$ cat config.mk
export PLATFORM = asap7
export DESIGN_NAME = fpu_op_sequencer
export DESIGN_NICKNAME = d
export VERILOG_FILES = /design/src/rtl/fpu_op_sequencer.sv
export SDC_FILE = /design/constraint.sdc
export NUM_CORES = 1
export LEC_CHECK = 0
export ABC_AREA = 0
export BUFFER_PORTS_ARGS = -buffer_cell BUFx4_ASAP7_75t_R
export CAP_MARGIN = 15
export CORE_MARGIN = 1
export CORE_UTILIZATION = 50
export CORNER = TC
export DETAILED_ROUTE_END_ITERATION = 7
export PLACE_DENSITY = 0.81
export SYNTH_ARGS = -nofsm -noshare
export SYNTH_HDL_FRONTEND = slang
export SYNTH_SLANG_ARGS = --single-unit
$ cat constraint.sdc
# times in ps, capacitances in fF
create_clock -name clk -period 500 [get_ports clk]
set_input_delay 100 -clock clk [delete_from_list [all_inputs] [get_ports clk]]
set_output_delay 100 -clock clk [all_outputs]
set_load 1 [all_outputs]
$ cat src/rtl/fpu_op_sequencer.sv
`default_nettype none
// ============================================================================
// Module   : fpu_op_sequencer
// Purpose  : Multicycle READ -> EXEC -> WB sequencer between FP decode,
//            FP register file and a variable-latency FP execute unit.
// Revision : 1.0  initial release
// ============================================================================
module fpu_op_sequencer #(
    parameter int TIMEOUT = 16,
    parameter int CW      = 5
) (
    input  logic        clk,
    input  logic        reset,
    input  logic        issue_valid,
    output logic        issue_ready,
    input  logic [1:0]  issue_op,
    input  logic        issue_single,
    input  logic [3:0]  issue_rn,
    input  logic [3:0]  issue_rm,
    input  logic [3:0]  issue_rd,
    input  logic        issue_an,
    input  logic        issue_am,
    input  logic        issue_ad,
    output logic [3:0]  rf_ra1,
    output logic [3:0]  rf_ra2,
    output logic [3:0]  rf_wa3,
    output logic        rf_a1,
    output logic        rf_a2,
    output logic        rf_a3,
    output logic        rf_single,
    output logic        rf_we3,
    output logic [31:0] rf_wd3,
    input  logic [31:0] rf_rd1,
    input  logic [31:0] rf_rd2,
    output logic        fpu_start,
    output logic [1:0]  fpu_op,
    output logic        fpu_single,
    output logic [31:0] fpu_srca,
    output logic [31:0] fpu_srcb,
    input  logic        fpu_done,
    input  logic [31:0] fpu_result,
    input  logic [3:0]  fpu_nzcv,
    output logic        flags_we,
    output logic [3:0]  flags_out,
    output logic        op_done,
    output logic        timeout_err,
    output logic        busy
);

    typedef enum logic [1:0] {
        S_IDLE = 2'd0,
        S_READ = 2'd1,
        S_EXEC = 2'd2,
        S_WB   = 2'd3
    } state_t;

    localparam logic [1:0]    OP_CMP   = 2'b11;
    localparam logic [CW-1:0] CNT_LAST = CW'(TIMEOUT - 1);

    state_t        state_q, state_d;
    logic [1:0]    op_q, op_d;
    logic          single_q, single_d;
    logic [3:0]    rn_q, rn_d, rm_q, rm_d, rd_q, rd_d;
    logic          an_q, an_d, am_q, am_d, ad_q, ad_d;
    logic [31:0]   srca_q, srca_d, srcb_q, srcb_d;
    logic [31:0]   result_q, result_d;
    logic [3:0]    nzcv_q, nzcv_d;
    logic [CW-1:0] cnt_q, cnt_d;
    logic          timeout_q, timeout_d;

    always_ff @(posedge clk or negedge reset) begin
        if (!reset) begin
            state_q   <= S_IDLE;
            op_q      <= '0;
            single_q  <= 1'b0;
            rn_q      <= '0;
            rm_q      <= '0;
            rd_q      <= '0;
            an_q      <= 1'b0;
            am_q      <= 1'b0;
            ad_q      <= 1'b0;
            srca_q    <= '0;
            srcb_q    <= '0;
            result_q  <= '0;
            nzcv_q    <= '0;
            cnt_q     <= '0;
            timeout_q <= 1'b0;
        end else begin
            state_q   <= state_d;
            op_q      <= op_d;
            single_q  <= single_d;
            rn_q      <= rn_d;
            rm_q      <= rm_d;
            rd_q      <= rd_d;
            an_q      <= an_d;
            am_q      <= am_d;
            ad_q      <= ad_d;
            srca_q    <= srca_d;
            srcb_q    <= srcb_d;
            result_q  <= result_d;
            nzcv_q    <= nzcv_d;
            cnt_q     <= cnt_d;
            timeout_q <= timeout_d;
        end
    end

    always_comb begin
        state_d   = state_q;
        op_d      = op_q;
        single_d  = single_q;
        rn_d      = rn_q;
        rm_d      = rm_q;
        rd_d      = rd_q;
        an_d      = an_q;
        am_d      = am_q;
        ad_d      = ad_q;
        srca_d    = srca_q;
        srcb_d    = srcb_q;
        result_d  = result_q;
        nzcv_d    = nzcv_q;
        cnt_d     = cnt_q;
        timeout_d = 1'b0;
        case (state_q)
            S_IDLE: begin
                if (issue_valid) begin
                    op_d     = issue_op;
                    single_d = issue_single;
                    rn_d     = issue_rn;
                    rm_d     = issue_rm;
                    rd_d     = issue_rd;
                    an_d     = issue_an;
                    am_d     = issue_am;
                    ad_d     = issue_ad;
                    state_d  = S_READ;
                end
            end
            S_READ: begin
                srca_d  = rf_rd1;
                srcb_d  = rf_rd2;
                cnt_d   = '0;
                state_d = S_EXEC;
            end
            S_EXEC: begin
                cnt_d = cnt_q + 1'b1;
                // done in the launch cycle belongs to no operation of ours; done beats timeout
                if (fpu_done && (cnt_q != '0)) begin
                    result_d = fpu_result;
                    nzcv_d   = fpu_nzcv;
                    state_d  = S_WB;
                end else if (cnt_q == CNT_LAST) begin
                    timeout_d = 1'b1;
                    state_d   = S_IDLE;
                end
            end
            S_WB: begin
                state_d = S_IDLE;
            end
            default: begin
                state_d = S_IDLE;
            end
        endcase
    end

    assign issue_ready = (state_q == S_IDLE);
    assign busy        = (state_q != S_IDLE);
    assign rf_ra1      = rn_q;
    assign rf_ra2      = rm_q;
    assign rf_wa3      = rd_q;
    assign rf_a1       = an_q;
    assign rf_a2       = am_q;
    assign rf_a3       = ad_q;
    assign rf_single   = single_q;
    assign rf_we3      = (state_q == S_WB) && (op_q != OP_CMP);
    assign rf_wd3      = single_q ? result_q : {16'b0, result_q[15:0]};
    assign fpu_start   = (state_q == S_EXEC) && (cnt_q == '0);
    assign fpu_op      = op_q;
    assign fpu_single  = single_q;
    assign fpu_srca    = srca_q;
    assign fpu_srcb    = srcb_q;
    assign flags_we    = (state_q == S_WB);
    assign flags_out   = nzcv_q;
    assign op_done     = (state_q == S_WB);
    assign timeout_err = timeout_q;

endmodule
`default_nettype wire
After elaboration in Yosys (flattened, before gate mapping):

Cells that the tools add are included.

* add/subtract/negate cells: 1
* equal/unequal tests: 7
* mux-type cells: 9
* reductions and logical operators: 11

Operators by type and width (number)
* $mux W32: 1
* $pmux W5 S2: 1
* $pmux W2 S4: 1
* $mux W2: 3
* $reduce_and A2 Y1: 3
* $add A5 B1 Y5 const B: 1
* $eq A5 B4 Y1 const B: 1
* $logic_not A5 Y1: 1
* $reduce_bool A5 Y1: 1
* $eq A2 B2 Y1 const B: 2
* $ne A2 B2 Y1 const B: 2
* $reduce_bool A2 Y1: 2
* $logic_and A1 B1 Y1: 3
* $mux W1: 3
* $ne A3 B3 Y1 const B: 1
* $eq A2 B1 Y1 const B: 1
* $logic_not A2 Y1: 1

* bits in registers: 126
* bits of input ports: 122
* output and inout bits: 126
* word-level logic and storage cells: 43

Longest topological paths before layout:

Gate-level depths: netlist of the first run.

* depth after elaboration: 4
* mapped depth: 6
* gate-level depth less buffers: 4

Worst setup path before layout of the first run:

No wires, ideal clock.

* path kind: reg-to-output
* start point: register state_q[1]
* end point: output port rf_we3
* arrival: 167.2 ps
* required time: 400.0 ps
* slack: 232.8 ps
* stages on the path, launching flop included: 5
* buffers on the path: 2
* cell sequence: DFFASRHQNx1 BUFx2 BUFx2 NOR2x1 OA21x2

* word-level cells in the longest chain between the ends: 2

RTL lines
* from (decl): RTL line 60 `state_t state_q, state_d;`
* from (signal assigned): RTL line 89 `state_q <= state_d;`
* $eq A2 B2 Y1
* named net flags_we: RTL line 43 `output logic flags_we,`
* $logic_and A1 B1 Y1: RTL line 173 `assign rf_we3 = (state_q == S_WB) && (op_q != OP_CMP);`
* to (decl): RTL line 31 `output logic rf_we3,`

The timed path passes the listed nets, and every way through them passes these cells.

Final worst setup path of the first run:

* start point: register single_q (netlist: fpu_single)
* end point: output port rf_wd3[25]

* word-level cells in the longest chain between the ends: 1

RTL lines
* from (decl): RTL line 62 `logic single_q, single_d;`
* from (signal assigned): RTL line 91 `single_q <= single_d;`
* $mux W32: RTL line 174 `assign rf_wd3 = single_q ? result_q : {16'b0, result_q[15:0]};`
* to (decl): RTL line 32 `output logic [31:0] rf_wd3,`

No other way between the ends.

==> flow_summary.json, run 1 <==
{
  "cp-start-kind": "register",
  "first_global_vias": 5909,
  "max_freq_mhz": 2519,
  "pin_count": 248,
  "wire_per_inst_um": 1.834,
  "crit_type": "reg -> out",
  "yosysWarnings": 1,
  "synth_cells": 579,
  "clkTransAtPathRegs_ps": 14,
  "crit_required_ps": 400,
  "status": "complete, no violations",
  "place.gp.congestion": 0.5820,
  "synth_area_leaders": "DFFASRHQNx1 57%, AO21x1 9.1%, AND3x1 7.1%",
  "grtUsageTotal_pct": 10.50,
  "avgSynthCellArea_um2": 0.1438,
  "rows": 47,
  "grt_max_degree": 88,
  "max_slew.worst_pin.slew_ps": 243.2,
  "die_x_um": 14.90,
  "drtIter0Drc": 182,
  "power_density_nw_per_um2": 13770,
  "period_minus_slack_ps": 397.0,
  "areaGrowthSynthToFinish_pct": 41.20,
  "antenna_left": 0,
  "clockBufferDepth": 2,
  "die_h_um": 14.90,
  "syn_area_um2": 83.24,
  "drive_gt1_share_pct": 37.19,
  "num_antenna_cells": 0,
  "slowest_stage": "DFFASRHQNx1",
  "cts_hold_buf": 0,
  "crit_path_end_kind": "output pin",
  "clkLatencyLatePin_ps": 82,
  "cts_tree": "done",
  "synth-seq-cells": 126,
  "ys_seq_area_share_pct": 57.38,
  "tns_ps": 0,
  "slowest_delay_ps": 134,
  "path_cells": "NOR2x1 > BUFx4",
  "dieArea_um2": 222.1,
  "coreArea_um2": 163.1,
  "vias_per_cell": 6.146,
  "drv_slew": 0,
  "cts_resized": 0,
  "arrival_ps": 297,
  "vdd_drop_max_v": 0.004041,
  "cts_root_buf": "BUFx4",
  "start_util_pct": 51.04,
  "grt_remaining_overflow": 0,
  "routed_wl_mm": 1.884,
  "grt_pass1_wl_mm": 2.986,
  "worstHoldPathType": "in -> async",
  "crit_fanout": 17,
  "place_hpwl_mm": 1.403,
  "io_buffer_count": 247,
  "critPathBufInv": 1,
  "slew_headroom_pct": 24.00,
  "netlist.area_leader.share_pct": 57.38,
  "drc": 0,
  "cts_max_level": 4,
  "finalCritPeriodShare_pct": 79.40,
  "yosys.area.top_type": "DFFASRHQNx1",
  "finalSetupViolations": 0,
  "drv_cap": 0,
  "leakagePower_nw": 88.07,
  "hold_viol_final": 0,
  "cts_setup_buffers": 0,
  "rsz0062_at_grt": "no",
  "critPathTopFamily": "flip-flops",
  "cts_sinks": 126,
  "numCtsBuffers": 17,
  "vias": 6312,
  "holdWs_ps": 44.17,
  "yosys.cell_types.count": 22,
  "dr.pass1.iters": 4,
  "nets": 1043,
  "fin_worst_skew_ps": 5.849
}
[power by group]
group | internal, mW | switching, mW
registers | 0.494 | 0.0796
clock network | 0.190 | 0.113
logic | 0.429 | 0.313
[sequential cells by signal (all words and copies together), names as in the netlist]
name / count
cnt_q: 5
flags_out: 4
fpu_op: 2
fpu_single: 1
fpu_srca: 32
fpu_srcb: 32
result_q: 32
rf_a1: 1
rf_a2: 1
rf_a3: 1
rf_ra1: 4
rf_ra2: 4
rf_wa3: 4
state_q: 2
timeout_err: 1
[per-layer routing]
| metal | up-vias | global-route usage [%] | routed length (um) |
|---|---|---|---|
| M1 | 2352 | - | - |
| M2 | 3255 | 22.19 | 621 |
| M3 | 530 | 19.39 | 869 |
| M4 | 171 | 4.671 | 219 |
| M5 | 2 | 6.036 | 174 |
| M6 | 2 | 0 | 0 |
| M7 | - | 0 | 0 |
[final timing paths]
check	startpoint	endpoint	slack (ps)	cells past startpoint
worst max register to register	state_q[0]$_DFFE_PN0P_	cnt_q[4]$_DFFE_PN0P_	140	5
max in group asynchronous	reset	fpu_srca[6]$_DFFE_PN0P_	327	2
worst min register to register	fpu_srca[23]$_DFFE_PN0P_	fpu_srca[23]$_DFFE_PN0P_	70	2
min in group clk	fpu_result[26]	result_q[26]$_DFFE_PN0P_	48	2
worst max-delay path	fpu_single$_DFFE_PN0P_	rf_wd3[25]	103	2
worst min-delay path	reset	rf_ra1[1]$_DFFE_PN0P_	44	1
[cells in the mapped netlist]
library cell	instances
AND3x1	68
NOR2x1	19
INVx2	1
AO32x1	1
OAI21x1	1
OR3x1	3
BUFx3	6
OA21x2	38
OR4x1	3
AO21x1	87
OR5x1	1
DFFASRHQNx1	126
BUFx2	43
AND2x2	21
BUFx6f	2
BUFx12f	3
INVx1	113
AND5x1	1
XNOR2x2	1
TIEHIx1	1
NAND2x1	38
OA211x2	2
[metrics by stage]
stage	total power [mW]	utilization, %	setup slack, ps	cells	cell area, um2
global route	1.678	72.06	89.56	1027	117.5
floorplan	1.049	-	232.8	704	88.70
global placement	1.315	69.01	145.8	996	112.5
CTS	1.628	72.06	102.0	1027	117.5
detailed placement	1.324	69.01	140.9	996	112.5
finish	1.619	72.06	103.0	1027	117.5
[cell usage in the layout, fill, tap and decap left out]
master / Yosys / routed
TIEHIx1: 1 / 126
INVx1: 113 / 112
OA211x2: 2 / 2
BUFx3: 6 / 2
INVx3: 0 / 4
AND5x1: 1 / 1
BUFx2: 43 / 5
NAND2x1: 38 / 38
DFFASRHQNx1: 126 / 126
OR5x1: 1 / 1
OR4x1: 3 / 3
OAI21x1: 1 / 1
BUFx4: 0 / 248
AO32x1: 1 / 1
AND3x1: 68 / 68
AO21x1: 87 / 87
NOR2x1: 19 / 19
BUFx6f: 2 / 3
AND2x2: 21 / 21
OR3x1: 3 / 3
BUFx8: 0 / 2
INVx2: 1 / 2
OA21x2: 38 / 38
XNOR2x2: 1 / 1
BUFx10: 0 / 19
[logic make-up (layout without fill, tap and decap cells)]
kind of cell	Yosys count	count (layout)	synth area share (%)
buf+inv	168	397	11.70
simple gates	154	154	16.31
compound gates	129	129	14.36
flops	126	126	57.38
other cells	1	126	0.05255
xor+xnor	1	1	0.1927
[layout make-up]
cell class / count / area, um2
timing repair buffer: 252 / 25.82
clock buffer: 27 / 4.695
clock inverter: 4 / 0.2916
multi-input combinational: 284 / 25.69
sequential: 126 / 47.76
inverter: 114 / 5.016
tie: 126 / 5.511
tap: 94 / 2.741
fill: 870 / 45.56
[worst reg2reg max path, delay by kind of cell, from the launching register on]
family,cells,stage delay (ps)
DFF,1,94
AOI/OAI and AO/OA,2,65
and+or+nand+nor,1,83
buffers and inverters,2,109
(Power assumes the default switching activity.)
==> run 2, diff against run 1 <==
- CORE_UTILIZATION: 50 -> 46
- PLACE_DENSITY: 0.81 -> 0.79
- clock period: 500 -> 340 ps (I/O delays scaled with it)
==> flow_summary.json, run 2 (synthesis gave the netlist of run 1 again) <==
{
  "status": "complete, no violations",
  "first_global_vias": 5946,
  "swShare_pct": 31.35,
  "design_area_um2": 119.2,
  "fin_util_pct": 67.28,
  "nets": 1054,
  "routed.top_layer": "M5",
  "cts_sinks": 126,
  "vias_per_cell": 6.072,
  "areaGrowthSynthToFinish_pct": 43.21,
  "combPwrFrac_pct": 46.7,
  "cts_root_buf": "BUFx4",
  "crit_fanout": 7,
  "internal-power_mw": 1.673,
  "crit_type": "reg -> out",
  "grt_remaining_overflow": 0,
  "rsz0062_at_grt": "no",
  "p_seq_share_pct": 33.7,
  "num_antenna_cells": 0,
  "dr.pass1.iters": 4,
  "wl_m3_um": 868,
  "grt_max_degree": 74,
  "arrival_ps": 258,
  "routed_wl_mm": 1.904,
  "coreArea_um2": 177.2,
  "tns_ps": 0,
  "place.gp.congestion": 0.5643,
  "worstHoldPathType": "in -> async",
  "clkPwrFrac_pct": 19.7,
  "power_density_nw_per_um2": 20440,
  "crit_required_ps": 272,
  "cts_tree": "done",
  "die_h_um": 15.45,
  "grtUsageTotal_pct": 9.785,
  "place_hpwl_mm": 1.409,
  "drc": 0,
  "layout_commonest_cell": "BUFx4",
  "vias": 6333,
  "clkTransAtPathRegs_ps": 15,
  "drv_slew": 0,
  "drtIter0Drc": 164,
  "dieArea_um2": 238.7,
  "die_x_um": 15.45,
  "numCtsBuffers": 17,
  "fillCellCount": 905,
  "period_minus_slack_ps": 325.7,
  "max_freq_mhz": 3071,
  "max_slew.worst_pin.slew_ps": 153.8,
  "wire_per_inst_um": 1.826,
  "rows": 49,
  "placed_area_um2": 113.4,
  "vdd_drop_max_v": 0.005135,
  "start_util_pct": 46.98,
  "io_buffer_count": 247,
  "fin_worst_skew_ps": 5.232,
  "finalCritPeriodShare_pct": 95.78,
  "crit_path_end_kind": "output pin",
  "holdWs_ps": 14.01,
  "layout_setup_ws_ps": 14.33,
  "clockBufferDepth": 2,
  "cp-start-kind": "register",
  "switchingPower_mw": 0.7640,
  "pin_count": 248,
  "leakagePower_nw": 90.34,
  "clkLatencyLatePin_ps": 81,
  "place_ws_ps": 51.82,
  "final_cell_mix": "248 x BUFx4, 126 x DFFASRHQNx1, 126 x TIEHIx1",
  "drive_gt1_share_pct": 38.10,
  "slew_headroom_pct": 51.95,
  "grt_pass1_wl_mm": 3.015,
  "wl_m4_um": 211,
  "drv_cap": 0,
  "wl_m2_um": 619,
  "finalSetupViolations": 0,
  "cts_max_level": 4,
  "hold_viol_final": 0,
  "antenna_left": 0
}
[run 2: cell types whose count changed in the layout (fill, tap and decap cells not counted), moves of 2 or more]
| cell | before | now |
|---|---|---|
| BUFx10 | 19 | 24 |
| BUFx2 | 5 | 3 |
| BUFx3 | 2 | 11 |
| INVx4 | 0 | 2 |
[run 2: final timing paths]
| kind | from | endpoint | slack [ps] | depth (start not counted) |
|---|---|---|---|---|
| worst max register to register | cnt_q[3]$_DFFE_PN0P_ | result_q[14]$_DFFE_PN0P_ | 38 | 5 |
| min in group clk | fpu_result[5] | result_q[5]$_DFFE_PN0P_ | 16 | 2 |
| worst min-delay path | reset | rf_ra1[2]$_DFFE_PN0P_ | 14 | 2 |
| worst max-delay path | cnt_q[1]$_DFFE_PN0P_ | fpu_start | 14 | 3 |
| max in group asynchronous | reset | fpu_srca[5]$_DFFE_PN0P_ | 213 | 3 |
| worst min register to register | fpu_srcb[1]$_DFFE_PN0P_ | fpu_srcb[1]$_DFFE_PN0P_ | 69 | 2 |
[run 2: stage by stage]
stage,cells,power (mW)
floorplan,704,1.542
global placement,1006,1.949
detailed placement,1006,1.959
CTS,1041,2.450
global route,1043,2.524
finish,1043,2.437
[run 2: critical path: stages, from the launching register on]
cell and delay, ps:
DFFASRHQNx1 75, AND5x1 49, AND3x1 27, BUFx4 25
[run 2: what timing repair did]
action                                  in CTS  in global routing
endpoints found under the setup margin       1                  1
setup buffers                                3                  1
resized for setup                            1                  0
hold buffers                                 0                  1
endpoints found under the hold margin        0                  5
[run 2: power by group through the flow]
stage          clock network, mW  registers, mW  logic (mW)
3_3_place_gp                   0          0.834        1.11
3_5_place_dp                   0          0.836        1.12
2_1_floorplan                  0          0.818       0.724
5_1_grt                    0.498          0.831        1.19
6_report                   0.479          0.821        1.14
4_1_cts                    0.484          0.823        1.14
[run 2: routing by layer]
metal  vias to the layer above  global-route usage (%)
M7                           -                       0
M6                           0                       0
M5                           0                   6.642
M4                         174                   4.353
M3                         493                   17.73
M2                        3291                   20.10
M1                        2375                       -
[run 2: cell type report]
class	instances	area, um2	area share (%)
Multi-Input combinational cell	284	25.69	21.55
Tap cell	98	2.858	2.397
Inverter	114	5.030	4.220
Clock buffer	26	4.913	4.122
Timing Repair Buffer	263	26.94	22.60
Tie cell	126	5.511	4.623
Sequential cell	126	47.76	40.07
Clock inverter	6	0.4957	0.4159
==> run 3, diff against run 2 <==
- ABC_AREA: 0 -> 1
- CORE_UTILIZATION: 46 -> 47
==> flow_summary.json, run 3 <==
{
  "grt_pass1_wl_mm": 3.134,
  "crit_path_end_kind": "output pin",
  "grtUsageTotal_pct": 9.856,
  "finalSetupViolations": 0,
  "yosys.area.top_type": "DFFASRHQNx1",
  "die_x_um": 15.90,
  "leakagePower_nw": 88.17,
  "clockBufferDepth": 2,
  "finalCritPeriodShare_pct": 95.84,
  "grt_remaining_overflow": 0,
  "cts_resized": 0,
  "routed.top_layer": "M5",
  "cts_hold_buf": 0,
  "place.gp.congestion": 0.5516,
  "fin_util_pct": 66.45,
  "max_slew.worst_pin.slew_ps": 134.6,
  "tns_ps": 0,
  "hold_viol_final": 0,
  "synth_area_leaders": "DFFASRHQNx1 53%, NOR2x1 14%, AO21x1 8.0%",
  "dieArea_um2": 252.9,
  "cts_setup_buffers": 0,
  "yosys-top-cells-count": "141 x NOR2x1, 127 x INVx1, 126 x DFFASRHQNx1, 83 x AO21x1, 43 x BUFx2",
  "slew_headroom_pct": 57.95,
  "fillCellCount": 976,
  "design_area_um2": 127.0,
  "yosys.cell_types.count": 22,
  "num_antenna_cells": 0,
  "crit_type": "reg -> out",
  "drv_cap": 0,
  "placed_area_um2": 121.9,
  "wl_m4_um": 230,
  "nets": 1112,
  "drv_slew": 0,
  "io_buffer_count": 247,
  "numCtsBuffers": 17,
  "arrival_ps": 258,
  "cts_max_level": 4,
  "rsz0062_at_grt": "no",
  "rows": 51,
  "yosysWarnings": 1,
  "r2r_slack_ps": 60,
  "async_reset_ff_share_pct": 100.0,
  "wire_per_inst_um": 1.783,
  "synth.most_common_cell": "NOR2x1",
  "place_hpwl_mm": 1.526,
  "layout_setup_ws_ps": 14.13,
  "die_h_um": 15.90,
  "vias_per_cell": 5.730,
  "place_ws_ps": 58.73,
  "netlist.area_leader.share_pct": 52.57,
  "clkLatencyLatePin_ps": 81,
  "holdWs_ps": 5.933,
  "cts_root_buf": "BUFx4",
  "start_util_pct": 47.55,
  "avgSynthCellArea_um2": 0.1422,
  "crit_required_ps": 272,
  "crit_fanout": 4,
  "cp-start-kind": "register",
  "vias": 6326,
  "power_density_nw_per_um2": 20820,
  "routed_wl_mm": 1.968,
  "pin_count": 248,
  "cts_tree": "done",
  "clkTransAtPathRegs_ps": 14,
  "stdcell_count": 1104,
  "drtIter0Drc": 188,
  "synth_cells": 639,
  "r2r_cells": 6,
  "max_freq_mhz": 3069,
  "syn_area_um2": 90.86,
  "wl_m2_um": 607,
  "worstHoldPathType": "in -> async",
  "dp_cells": 1073,
  "fin_worst_skew_ps": 4.269,
  "final_cell_mix": "248 x BUFx4, 141 x NOR2x1, 127 x INVx1",
  "ys_seq_area_share_pct": 52.57,
  "drc": 0,
  "grt_max_degree": 77,
  "first_global_vias": 6468,
  "period_minus_slack_ps": 325.9,
  "vdd_drop_max_v": 0.007740,
  "areaGrowthSynthToFinish_pct": 39.76,
  "synth-seq-cells": 126,
  "status": "complete, no violations",
  "coreArea_um2": 191.1,
  "power_mw": 2.644,
  "layout_commonest_cell": "BUFx4",
  "cts_sinks": 126,
  "antenna_left": 0,
  "synth_ff_type": "DFFASRHQNx1",
  "wl_m3_um": 925,
  "drive_gt1_share_pct": 30.14,
  "dr.pass1.iters": 4
}
run 3: cell count changes after synthesis, sizes merged, moves of 2 or more:
cell | previous run | this run
NOR2 | 19 | 143
AND3 | 68 | 3
AOI21 | 0 | 39
OA21 | 38 | 1
NOR3 | 0 | 36
NAND2 | 38 | 8
AND2 | 21 | 3
INV | 114 | 129
OAI21 | 1 | 6
AO21 | 87 | 83
OR4 | 3 | 0
OA211 | 2 | 0
run 3: kinds of logic (layout without fill, tap and decap cells):
group | after synthesis | after routing | share of synthesized area, %
DFF | 126 | 126 | 52.57
and+or+nand+nor | 198 | 198 | 22.16
buffers and inverters | 184 | 422 | 11.20
other | 1 | 126 | 0.04814
AOI/OAI and AO/OA | 130 | 130 | 14.02
run 3: layout make-up:
| cell class | instances | area [um2] | area share (%) |
|---|---|---|---|
| Clock inverter | 7 | 0.6124 | 0.4822 |
| Timing Repair Buffer | 262 | 27.10 | 21.34 |
| Inverter | 129 | 5.672 | 4.466 |
| Multi-Input combinational cell | 328 | 32.88 | 25.89 |
| Sequential cell | 126 | 47.76 | 37.61 |
| Tie cell | 126 | 5.511 | 4.340 |
| Tap cell | 102 | 2.974 | 2.342 |
| Clock buffer | 24 | 4.476 | 3.525 |
run 3: report_power, final:
group,leakage [nW],switching (mW),internal [mW]
Clock,7.28,0.180,0.277
Sequential,21.9,0.142,0.737
Combinational,59.0,0.640,0.669
Total,88.2,0.961,1.68
run 3: worst paths after layout:
path | startpoint | endpoint
hold reg to reg | result_q[5]$_DFFE_PN0P_ | result_q[5]$_DFFE_PN0P_
min in group clk | rf_rd2[29] | fpu_srcb[29]$_DFFE_PN0P_
max in group asynchronous | reset | rf_ra2[3]$_DFFE_PN0P_
hold / removal | reset | result_q[19]$_DFFE_PN0P_
setup / recovery | cnt_q[0]$_DFFE_PN0P_ | fpu_start
setup reg to reg | state_q[0]$_DFFE_PN0P_ | cnt_q[4]$_DFFE_PN0P_
run 3: critical path: stages (launching register included):
cell and delay [ps]:
DFFASRHQNx1 72, NAND2x1 34, NOR2x1 21, AND3x1 21, BUFx4 26
run 3: per-layer routing:
layer  global-route usage, %  up-vias
M7                         0        -
M6                         0        0
M5                     6.022        0
M4                     4.230      172
M3                     18.98      398
M2                     19.70     3264
M1                         -     2492
